File: src/rtl/mem_port_arbiter_if.sv
// rtl/mem_port_arbiter_if.sv - requester and memory-side signal bundle for mem_port_arbiter
interface mem_port_arbiter_if #(
    parameter int ADDR_WIDTH = 32
);
    logic                  if_read;
    logic [ADDR_WIDTH-1:0] if_addr;
    logic [31:0]           if_rdata;
    logic                  if_busywait;

    logic                  d_read;
    logic                  d_write;
    logic [2:0]            d_func3;
    logic [ADDR_WIDTH-1:0] d_addr;
    logic [31:0]           d_wdata;
    logic [31:0]           d_rdata;
    logic                  d_busywait;
    logic                  d_misaligned;

    logic                  m_read;
    logic                  m_write;
    logic [ADDR_WIDTH-1:0] m_addr;
    logic [31:0]           m_wdata;
    logic [3:0]            m_byte_en;
    logic [31:0]           m_rdata;
    logic                  m_ready;

    modport slave (
        input  if_read, if_addr, d_read, d_write, d_func3, d_addr, d_wdata, m_rdata, m_ready,
        output if_rdata, if_busywait, d_rdata, d_busywait, d_misaligned,
               m_read, m_write, m_addr, m_wdata, m_byte_en
    );

    modport master (
        output if_read, if_addr, d_read, d_write, d_func3, d_addr, d_wdata, m_rdata, m_ready,
        input  if_rdata, if_busywait, d_rdata, d_busywait, d_misaligned,
               m_read, m_write, m_addr, m_wdata, m_byte_en
    );
endinterface

File: src/rtl/mem_port_arbiter.sv
// rtl/mem_port_arbiter.sv - shares one memory port between fetch and load/store, data has priority
module mem_port_arbiter #(
    parameter int ADDR_WIDTH = 32
) (
    input  logic               clk_i,
    input  logic               rst_ni,
    mem_port_arbiter_if.slave  bus_if
);
    typedef enum logic [2:0] {
        IDLE   = 3'd0,
        D_BUSY = 3'd1,
        I_BUSY = 3'd2,
        D_DONE = 3'd3,
        I_DONE = 3'd4
    } state_t;

    state_t                state_q, state_d;
    logic [ADDR_WIDTH-1:0] addr_q, addr_d;
    logic [2:0]            func3_q, func3_d;
    logic                  wr_q, wr_d;
    logic [31:0]           wdata_q, wdata_d;
    logic [3:0]            be_q, be_d;
    logic [31:0]           if_rdata_q, if_rdata_d;
    logic [31:0]           d_rdata_q, d_rdata_d;
    logic                  mis_q, mis_d;

    logic        d_req;
    logic        in_byte, in_half, misaligned;
    logic [3:0]  in_be;
    logic [31:0] in_wdata;
    logic [7:0]  ld_byte;
    logic [15:0] ld_half;
    logic [31:0] ld_ext;

    assign d_req = bus_if.d_read | bus_if.d_write;

    // FUNC3[1:0] carries the size; any undefined encoding falls through to word
    always_comb begin
        in_byte    = (bus_if.d_func3[1:0] == 2'b00);
        in_half    = (bus_if.d_func3[1:0] == 2'b01);
        misaligned = (in_half && bus_if.d_addr[0]) ||
                     (!in_byte && !in_half && (bus_if.d_addr[1:0] != 2'b00));
        in_be      = 4'b1111;
        in_wdata   = bus_if.d_wdata;
        if (in_byte) begin
            in_wdata = {4{bus_if.d_wdata[7:0]}};
            if (bus_if.d_write) in_be = 4'b0001 << bus_if.d_addr[1:0];
        end else if (in_half) begin
            in_wdata = {2{bus_if.d_wdata[15:0]}};
            if (bus_if.d_write) in_be = bus_if.d_addr[1] ? 4'b1100 : 4'b0011;
        end
    end

    always_comb begin
        ld_byte = bus_if.m_rdata[7:0];
        case (addr_q[1:0])
            2'd0:    ld_byte = bus_if.m_rdata[7:0];
            2'd1:    ld_byte = bus_if.m_rdata[15:8];
            2'd2:    ld_byte = bus_if.m_rdata[23:16];
            default: ld_byte = bus_if.m_rdata[31:24];
        endcase
        ld_half = addr_q[1] ? bus_if.m_rdata[31:16] : bus_if.m_rdata[15:0];
        if (func3_q[1:0] == 2'b00)
            ld_ext = {{24{ld_byte[7] & ~func3_q[2]}}, ld_byte};
        else if (func3_q[1:0] == 2'b01)
            ld_ext = {{16{ld_half[15] & ~func3_q[2]}}, ld_half};
        else
            ld_ext = bus_if.m_rdata;
    end

    always_comb begin
        state_d    = state_q;
        addr_d     = addr_q;
        func3_d    = func3_q;
        wr_d       = wr_q;
        wdata_d    = wdata_q;
        be_d       = be_q;
        if_rdata_d = if_rdata_q;
        d_rdata_d  = d_rdata_q;
        mis_d      = 1'b0;
        case (state_q)
            IDLE: begin
                if (d_req) begin
                    addr_d  = bus_if.d_addr;
                    func3_d = bus_if.d_func3;
                    wr_d    = bus_if.d_write;
                    wdata_d = in_wdata;
                    be_d    = in_be;
                    if (misaligned) begin
                        state_d   = D_DONE;
                        mis_d     = 1'b1;
                        d_rdata_d = '0;
                    end else begin
                        state_d = D_BUSY;
                    end
                end else if (bus_if.if_read) begin
                    addr_d  = bus_if.if_addr;
                    wr_d    = 1'b0;
                    be_d    = 4'b1111;
                    state_d = I_BUSY;
                end
            end
            D_BUSY: begin
                if (bus_if.m_ready) begin
                    state_d = D_DONE;
                    if (!wr_q) d_rdata_d = ld_ext;
                end
            end
            I_BUSY: begin
                if (bus_if.m_ready) begin
                    state_d    = I_DONE;
                    if_rdata_d = bus_if.m_rdata;
                end
            end
            D_DONE:  state_d = IDLE;
            I_DONE:  state_d = IDLE;
            default: state_d = IDLE;
        endcase
    end

    always_ff @(posedge clk_i or negedge rst_ni) begin
        if (!rst_ni) begin
            state_q    <= IDLE;
            addr_q     <= '0;
            func3_q    <= '0;
            wr_q       <= 1'b0;
            wdata_q    <= '0;
            be_q       <= '0;
            if_rdata_q <= '0;
            d_rdata_q  <= '0;
            mis_q      <= 1'b0;
        end else begin
            state_q    <= state_d;
            addr_q     <= addr_d;
            func3_q    <= func3_d;
            wr_q       <= wr_d;
            wdata_q    <= wdata_d;
            be_q       <= be_d;
            if_rdata_q <= if_rdata_d;
            d_rdata_q  <= d_rdata_d;
            mis_q      <= mis_d;
        end
    end

    // Strobes decode straight from state so an asynchronous reset kills them at once
    assign bus_if.m_read       = (state_q == I_BUSY) || ((state_q == D_BUSY) && !wr_q);
    assign bus_if.m_write      = (state_q == D_BUSY) && wr_q;
    assign bus_if.m_addr       = {addr_q[ADDR_WIDTH-1:2], 2'b00};
    assign bus_if.m_wdata      = wdata_q;
    assign bus_if.m_byte_en    = be_q;
    assign bus_if.if_rdata     = if_rdata_q;
    assign bus_if.d_rdata      = d_rdata_q;
    assign bus_if.d_misaligned = mis_q;
    assign bus_if.if_busywait  = bus_if.if_read & (state_q != I_DONE);
    assign bus_if.d_busywait   = d_req & (state_q != D_DONE);
endmodule

File: src/flat_wrapper.sv
// flat-port wrapper written by rule: the top's interface ports become plain ports
module mem_port_arbiter_flat 
#(
    parameter int ADDR_WIDTH = 32
)
  (clk_i, rst_ni, bus_if_if_read, bus_if_if_addr, bus_if_d_read, bus_if_d_write, bus_if_d_func3, bus_if_d_addr, bus_if_d_wdata, bus_if_m_rdata, bus_if_m_ready, bus_if_if_rdata, bus_if_if_busywait, bus_if_d_rdata, bus_if_d_busywait, bus_if_d_misaligned, bus_if_m_read, bus_if_m_write, bus_if_m_addr, bus_if_m_wdata, bus_if_m_byte_en);
  mem_port_arbiter_if #(.ADDR_WIDTH(ADDR_WIDTH)) bus_if_i ();
  input  logic clk_i;
  input  logic rst_ni;
  input wire logic [$bits(bus_if_i.if_read)-1:0] bus_if_if_read;
  input wire logic [$bits(bus_if_i.if_addr)-1:0] bus_if_if_addr;
  input wire logic [$bits(bus_if_i.d_read)-1:0] bus_if_d_read;
  input wire logic [$bits(bus_if_i.d_write)-1:0] bus_if_d_write;
  input wire logic [$bits(bus_if_i.d_func3)-1:0] bus_if_d_func3;
  input wire logic [$bits(bus_if_i.d_addr)-1:0] bus_if_d_addr;
  input wire logic [$bits(bus_if_i.d_wdata)-1:0] bus_if_d_wdata;
  input wire logic [$bits(bus_if_i.m_rdata)-1:0] bus_if_m_rdata;
  input wire logic [$bits(bus_if_i.m_ready)-1:0] bus_if_m_ready;
  output wire logic [$bits(bus_if_i.if_rdata)-1:0] bus_if_if_rdata;
  output wire logic [$bits(bus_if_i.if_busywait)-1:0] bus_if_if_busywait;
  output wire logic [$bits(bus_if_i.d_rdata)-1:0] bus_if_d_rdata;
  output wire logic [$bits(bus_if_i.d_busywait)-1:0] bus_if_d_busywait;
  output wire logic [$bits(bus_if_i.d_misaligned)-1:0] bus_if_d_misaligned;
  output wire logic [$bits(bus_if_i.m_read)-1:0] bus_if_m_read;
  output wire logic [$bits(bus_if_i.m_write)-1:0] bus_if_m_write;
  output wire logic [$bits(bus_if_i.m_addr)-1:0] bus_if_m_addr;
  output wire logic [$bits(bus_if_i.m_wdata)-1:0] bus_if_m_wdata;
  output wire logic [$bits(bus_if_i.m_byte_en)-1:0] bus_if_m_byte_en;
  assign bus_if_i.if_read = bus_if_if_read;
  assign bus_if_i.if_addr = bus_if_if_addr;
  assign bus_if_i.d_read = bus_if_d_read;
  assign bus_if_i.d_write = bus_if_d_write;
  assign bus_if_i.d_func3 = bus_if_d_func3;
  assign bus_if_i.d_addr = bus_if_d_addr;
  assign bus_if_i.d_wdata = bus_if_d_wdata;
  assign bus_if_i.m_rdata = bus_if_m_rdata;
  assign bus_if_i.m_ready = bus_if_m_ready;
  assign bus_if_if_rdata = bus_if_i.if_rdata;
  assign bus_if_if_busywait = bus_if_i.if_busywait;
  assign bus_if_d_rdata = bus_if_i.d_rdata;
  assign bus_if_d_busywait = bus_if_i.d_busywait;
  assign bus_if_d_misaligned = bus_if_i.d_misaligned;
  assign bus_if_m_read = bus_if_i.m_read;
  assign bus_if_m_write = bus_if_i.m_write;
  assign bus_if_m_addr = bus_if_i.m_addr;
  assign bus_if_m_wdata = bus_if_i.m_wdata;
  assign bus_if_m_byte_en = bus_if_i.m_byte_en;
  mem_port_arbiter #(.ADDR_WIDTH(ADDR_WIDTH)) u_core (.clk_i(clk_i), .rst_ni(rst_ni), .bus_if(bus_if_i));
endmodule
File: config.mk
export PLATFORM = ihp-sg13g2
export DESIGN_NAME = mem_port_arbiter_flat
export DESIGN_NICKNAME = d
export VERILOG_FILES = /design/src/rtl/mem_port_arbiter_if.sv /design/src/rtl/mem_port_arbiter.sv /design/src/flat_wrapper.sv
export SDC_FILE = /design/constraint.sdc
export NUM_CORES = 1
export LEC_CHECK = 0
export ABC_AREA = 1
export BUFFER_PORTS_ARGS = -buffer_cell sg13g2_buf_2
export CAP_MARGIN = 5
export CORE_UTILIZATION = 31
export DETAILED_ROUTE_END_ITERATION = 10
export GPL_ROUTABILITY_DRIVEN = 0
export PLACE_DENSITY = 0.56
export SYNTH_ARGS = -nofsm -noshare
export SYNTH_HDL_FRONTEND = slang
export SYNTH_SLANG_ARGS = --single-unit
File: constraint.sdc
create_clock -name clk_i -period 1.23 [get_ports clk_i]
set_input_delay 0.123 -clock clk_i [delete_from_list [all_inputs] [get_ports clk_i]]
set_output_delay 0.123 -clock clk_i [all_outputs]
set_load 0.005 [all_outputs]
==> out/results.ini, run 1 <==
[global_routing]
grt-ovfl-total=0
grt_usage_pct=8.436
grt_pass1_wl_um=55130
grt_max_degree=17
grt_pass1_vias=7756
antenna_found_initial=0

[critical_path]
arrival_ps=1410
critPathKind=reg2reg
worstPathMaxFanout=8
r2r_cells=10
crit_path_end_kind=register
r2r_setup_slack_ps=70
worst-endpoint-required_ps=1480
r2r_start=u_core.state_q[0]$_DFFE_PN0P_
rr_endpoint=u_core.bus_if.d_rdata[25]$_DFFE_PN0P_
start_kind=register

[final_layout]
areaGrowthSynthToFinish_pct=47.45
fillers=2568
diodes=0
nets=1510
drive_gt1_share_pct=29.07
post-route-util_pct=46.23

[timing]
worst_slew_pin_slew_ps=226.9
drv_fanout=1
period_needed_ps=1158
max_freq_mhz=863.4
max_slew_margin_pct=90.95
drv_slew=0
setup_viol=0
fin_tns_setup_ps=0
fin_skew_ps=8.730
hold_slack_ps=16.37
hold_viol_final=0
layout_worst_path_cycle_share_pct=94.16

[floorplan]
fp.coreArea_sq_mm=0.04184
die_area_sq_mm=0.05793
die_y_um=240.7
num_tap_cells=0
die_w_um=240.7
placementRows=54
start_util_pct=31.35
ios=274

[clocking]
cts_sinks=140
clockRootBuffer=buf_8
clk_latency_ps=370
cts_inserted_buffers=49
cts.path.max_buffers=3
cts_tree=done
clk_pin_slew_ps=20
htreeDepth=5

[worst_hold_path]
hold_end=u_core.addr_q[7]$_DFFE_PN0P_
min_path_cells=3
holdCritStartpoint=bus_if_d_addr[7]
hold_class=in2reg

[route]
num_vias=7431
drt_iter0_drc=296
wl_metal3_um=17060
via_per_inst=5.373
routed_wl_um=37160
postRouteAntennaNets=0
dr.pass1.iters=6
drcViolationCount=0
wl_metal4_um=829
routedWlPerCell_um=26.87
drt-metal2-wl_um=19270

[logic_synthesis]
ys_types=24
ys_warn_count=1
syn_area_sq_mm=0.01312
syn_avg_cell_area_sq_um=14.51
ys_seq_elements=140
synth-seq-area-share_pct=52.29
syn_inst=904

[power_and_ir_drop]
ir_drop_mv=16.94
p_leak_nw=1546
power_density_mw_per_mm2=1117

[place]
post-dp-hpwl_um=28750
io_buffer_count=271

[status]
violations=fanout limit
status=finished with violations

[run]
drv_cap=0

## per-layer routing
| layer | GRT usage (%) | up-vias | share of wire, % |
|---|---|---|---|
| Metal1 | - | 3908 | - |
| Metal2 | 20.11 | 3400 | 52 |
| Metal3 | 14.05 | 123 | 46 |
| Metal4 | 0.1813 | 0 | 2.2 |
| Metal5 | 0 | - | 0 |
## worst max-delay path, cell delays in order (launching register included)
cell and delay, ps:
dfrbpq_2 190, inv_1 50, nor2_2 80, nand3_1 120, nand2_1 50, nand3_1 150
buf_4 140, buf_2 90, buf_4 90, nand2_1 40, nand2_1 40
## cells in the final DEF, fill, tap and decap left out
cell and n:
buf_1 79, buf_2 307, nor2b_2 2, a21oi_1 76, a22oi_1 4, o21ai_1 65, nor2_1 98, nand2_1 233
inv_1 67, dfrbpq_1 137, a221oi_1 4, nor2b_1 18, buf_16 16, inv_2 6, dlygate4sd3_1 95, nor2_2 6
nor3_2 1, a21o_1 5, nand2b_1 31, and2_1 8, nand3_1 36, dfrbpq_2 3, tielo 2, buf_4 8
nand2_2 5, mux2_1 12, buf_8 48, nor3_1 11
## area by class of cell
cell class / instances / area [sq um] / area share, %
Timing Repair Buffer: 504 / 5380 / 27.82
Inverter: 61 / 342.9 / 1.773
Tie cell: 2 / 14.52 / 0.07505
Clock buffer: 49 / 1504 / 7.777
Multi-Input combinational cell: 615 / 5169 / 26.73
Sequential cell: 140 / 6864 / 35.49
Clock inverter: 12 / 65.32 / 0.3377
## cells in the mapped netlist (all sizes together)
library cell / number / area, sq um
mux2: 12 / 217.7
nand2: 238 / 1738
nand2b: 31 / 281.2
and2: 8 / 72.58
a21o: 5 / 63.50
a21oi: 76 / 689.5
dfrbpq: 140 / 6858
nor2: 104 / 769.3
buf: 87 / 762.0
a221oi: 4 / 58.06
nand3: 36 / 326.6
nor3: 12 / 108.9
a22oi: 4 / 43.39
tielo: 1 / 7.258
inv: 61 / 341.1
nor2b: 20 / 188.7
o21ai: 65 / 589.7
## kinds of logic (layout without fill, tap and decap cells)
family / count (synthesis) / in the layout / share of synthesized area, %
AO/OA/AOI/OAI: 154 / 154 / 11.01
buffers and inverters: 148 / 626 / 8.411
other: 1 / 2 / 0.05533
flip-flops: 140 / 140 / 52.29
multiplexers: 12 / 12 / 1.660
AND/OR/NAND/NOR: 449 / 449 / 26.57
## what timing repair did
item	CTS	global route
pin swaps	1	3
hold buffers	94	1
cloned	0	0
setup buffers	4	4
setup endpoints to repair	8	43
endpoints found under the hold margin	82	1
resized for setup	3	27
## power breakdown
group | total [mW] | switching (mW) | internal (mW)
Clock | 5.59 | 1.71 | 3.88
Combinational | 6.49 | 3.22 | 3.27
Sequential | 9.52 | 0.695 | 8.82
## flip-flops by register name, summed over array words and instances (netlist names)
| name | cells |
|---|---|
| u_core.state_q | 3 |
| u_core.func3_q | 3 |
| u_core.addr_q | 32 |
| u_core.bus_if.if_rdata | 32 |
| u_core.bus_if.d_rdata | 32 |
| u_core.bus_if.m_wdata | 32 |
| u_core.wr_q | 1 |
| u_core.bus_if.d_misaligned | 1 |
| u_core.bus_if.m_byte_en | 4 |
## worst max-delay path by stage
stage                             startpoint  slack (ps)                               endpoint
3_5_place_dp   u_core.state_q[0]$_DFFE_PN0P_         -70  u_core.bus_if.d_rdata[20]$_DFFE_PN0P_
6_report       u_core.state_q[0]$_DFFE_PN0P_          70  u_core.bus_if.d_rdata[25]$_DFFE_PN0P_
3_3_place_gp    u_core.addr_q[1]$_DFFE_PN0P_          50  u_core.bus_if.d_rdata[17]$_DFFE_PN0P_
4_1_cts        u_core.state_q[0]$_DFFE_PN0P_           5  u_core.bus_if.d_rdata[25]$_DFFE_PN0P_
2_1_floorplan   u_core.addr_q[1]$_DFFE_PN0P_         200   u_core.bus_if.d_rdata[3]$_DFFE_PN0P_
5_1_grt        u_core.state_q[0]$_DFFE_PN0P_         -10  u_core.bus_if.d_rdata[31]$_DFFE_PN0P_
## metrics by stage
stage / total power, mW / instance area, sq um / std cells / setup slack [ps]
after CTS: 21.47 / 19180 / 1378 / 5.189
after floorplan: 12.63 / 13120 / 905 / 195.2
after detailed placement: 15.51 / 16040 / 1219 / -66.79
after global placement: 15.45 / 16010 / 1216 / 52.77
final: 21.60 / 19340 / 1383 / 71.84
after global routing: 22.85 / 19340 / 1383 / -11.48
Note: power is estimated with default switching activity, not from simulation.
==> inputs of run 2 (changes only) <==
RECOVER_POWER = 50   (was default)
==> run 2 against run 1 <==
  * The flow still finishes with violations (fanout limit)
  * Via count unchanged
  * Sequential power about the same
  * Clock skew down 0.54 ps
  * Hold slack worse by 2.1 ps
==> out/results.ini, run 2 (same netlist as run 1, synthesis figures left out) <==
[status]
status=finished with violations  ; unchanged
violations=fanout limit  ; unchanged

[final_layout]
diodes=0  ; unchanged
nets=1510  ; unchanged
layout_common_cells=234 x buf_2, 233 x nand2_1, 153 x buf_1  ; was 307 x buf_2, 233 x nand2_1, 137 x dfrbpq_1
final_common_cell=buf_2  ; unchanged
drive_gt1_share_pct=23.72  ; was 29.07%
areaGrowthSynthToFinish_pct=46.31  ; was 47.45%
final_cells=1383  ; unchanged
stdcell_area_sq_mm=0.01919  ; was 0.01934 sq mm

[floorplan]
ios=274  ; unchanged
start_util_pct=31.35  ; unchanged
die_y_um=240.7  ; unchanged
placementRows=54  ; unchanged
die_w_um=240.7  ; unchanged
fp.coreArea_sq_mm=0.04184  ; unchanged
die_area_sq_mm=0.05793  ; unchanged
num_tap_cells=0  ; unchanged

[timing]
layout_worst_path_cycle_share_pct=94.23  ; was 94.16%
max_freq_mhz=862.8  ; was 863.4 MHz
period_needed_ps=1159  ; was 1158 ps
worst_slack_ps=71.03  ; was 71.84 ps
worst_slew_pin_slew_ps=251.7  ; was 226.9 ps
hold_viol_final=0  ; unchanged
fin_skew_ps=8.189  ; was 8.730 ps
drv_slew=0  ; unchanged
setup_viol=0  ; unchanged
max_slew_margin_pct=89.96  ; was 90.95%
fin_tns_setup_ps=0  ; unchanged
drv_fanout=1  ; unchanged
hold_slack_ps=14.29  ; was 16.37 ps

[route]
drt_iter0_drc=347  ; was 296
postRouteAntennaNets=0  ; unchanged
drcViolationCount=0  ; unchanged
dr.pass1.iters=4  ; was 6
drt-metal2-wl_um=19010  ; was 19270 um
num_vias=7431  ; unchanged
via_per_inst=5.373  ; unchanged
wl_metal4_um=1015  ; was 829 um
wl_metal3_um=17010  ; was 17060 um
routedWlPerCell_um=26.79  ; was 26.87 um
routed_wl_um=37050  ; was 37160 um

[power_and_ir_drop]
p_leak_nw=1547  ; was 1546 nW
power_density_mw_per_mm2=1115  ; was 1117 mW/mm^2
ir_drop_mv=13.52  ; was 16.94 mV

[critical_path]
start_kind=register  ; unchanged
arrival_ps=1410  ; about the same
r2r_setup_slack_ps=70  ; about the same
endpoint=u_core.bus_if.d_rdata[29]$_DFFE_PN0P_  ; was u_core.bus_if.d_rdata[25]$_DFFE_PN0P_
r2r_start=u_core.state_q[0]$_DFFE_PN0P_  ; unchanged
worstPathMaxFanout=8  ; unchanged
rr_endpoint=u_core.bus_if.d_rdata[29]$_DFFE_PN0P_  ; was u_core.bus_if.d_rdata[25]$_DFFE_PN0P_
r2r_cells=10  ; unchanged
worst-endpoint-required_ps=1480  ; about the same
crit_start=u_core.state_q[0]$_DFFE_PN0P_  ; unchanged
critPathKind=reg2reg  ; unchanged
crit_path_end_kind=register  ; unchanged

[clocking]
clockRootBuffer=buf_8  ; unchanged
htreeDepth=5  ; unchanged
cts.path.max_buffers=3  ; unchanged
clk_pin_slew_ps=30  ; was 20 ps
cts_sinks=140  ; unchanged
cts_tree=done  ; unchanged
clk_latency_ps=370  ; about the same
cts_inserted_buffers=49  ; unchanged

[place]
place_ws_ps=-66.79  ; unchanged
post-dp-hpwl_um=28750  ; unchanged
io_buffer_count=271  ; unchanged
dp.cells=1219  ; unchanged
placed_area_sq_mm=0.01604  ; unchanged

[run]
drv_cap=0  ; unchanged

[global_routing]
grt-ovfl-total=0  ; unchanged
grt_usage_pct=8.436  ; unchanged
grt_pass1_wl_um=55130  ; unchanged
grt_max_degree=17  ; unchanged
grt_pass1_vias=7756  ; unchanged
antenna_found_initial=0  ; unchanged

[worst_hold_path]
hold_class=in2reg  ; unchanged

run 2: stage by stage:
stage | util [%] | total power [mW]
after global routing | 45.87 | 22.65
after floorplan | - | 12.63
after detailed placement | 38.33 | 15.51
after CTS | 45.85 | 21.47
final | 45.87 | 21.40
after global placement | 38.28 | 15.45
run 2: per-layer routing:
metal | track usage [%] | vias up | part of all wire, %
Metal2 | 20.11 | 3391 | 51
Metal5 | 0 | - | 0.011
Metal1 | - | 3911 | -
Metal3 | 14.05 | 127 | 46
Metal4 | 0.1813 | 2 | 2.7
run 2: area by class of cell:
| cell class | instances | area [sq um] |
|---|---|---|
| Inverter | 61 | 342.9 |
| Tie cell | 2 | 14.52 |
| Sequential cell | 140 | 6864 |
| Multi-Input combinational cell | 615 | 5169 |
| Timing Repair Buffer | 504 | 5231 |
| Clock inverter | 12 | 65.32 |
| Clock buffer | 49 | 1504 |
| Fill cell | 2597 | 22650 |
run 2: worst max-delay path, cell delays in order, from the launching register on:
cell,delay (ps)
dfrbpq_2,190
inv_1,50
nor2_2,80
nand3_1,110
nand2_1,50
nand3_1,150
buf_4,140
buf_2,90
buf_4,90
nand2_1,40
nand2_1,50
run 2: worst min-delay path by stage:
stage,slack (ps),startpoint,to,depth (start not counted)
6_report,10,bus_if_d_addr[7],u_core.addr_q[7]$_DFFE_PN0P_,3
5_1_grt,1,bus_if_d_wdata[27],u_core.bus_if.m_wdata[27]$_DFFE_PN0P_,3
4_1_cts,0.2,bus_if_if_addr[3],u_core.addr_q[3]$_DFFE_PN0P_,4
3_5_place_dp,280,u_core.bus_if.m_wdata[3]$_DFFE_PN0P_,u_core.bus_if.m_wdata[3]$_DFFE_PN0P_,2
3_3_place_gp,280,u_core.bus_if.m_wdata[6]$_DFFE_PN0P_,u_core.bus_if.m_wdata[6]$_DFFE_PN0P_,2
2_1_floorplan,220,rst_ni,u_core.addr_q[0]$_DFFE_PN0P_,0
run 2: timing repair:
action | 4_1_cts | 5_1_grt
endpoints found under the setup margin | 8 | 43
hold endpoints to repair | 82 | 1
pin swaps | 1 | 3
setup buffers | 4 | 4
hold buffers | 94 | 1
resized for setup | 3 | 27
run 2: power breakdown:
part | switching, mW | internal (mW) | total (mW)
Clock | 1.71 | 3.88 | 5.60
Sequential | 0.680 | 8.82 | 9.50
Combinational | 3.22 | 3.09 | 6.31
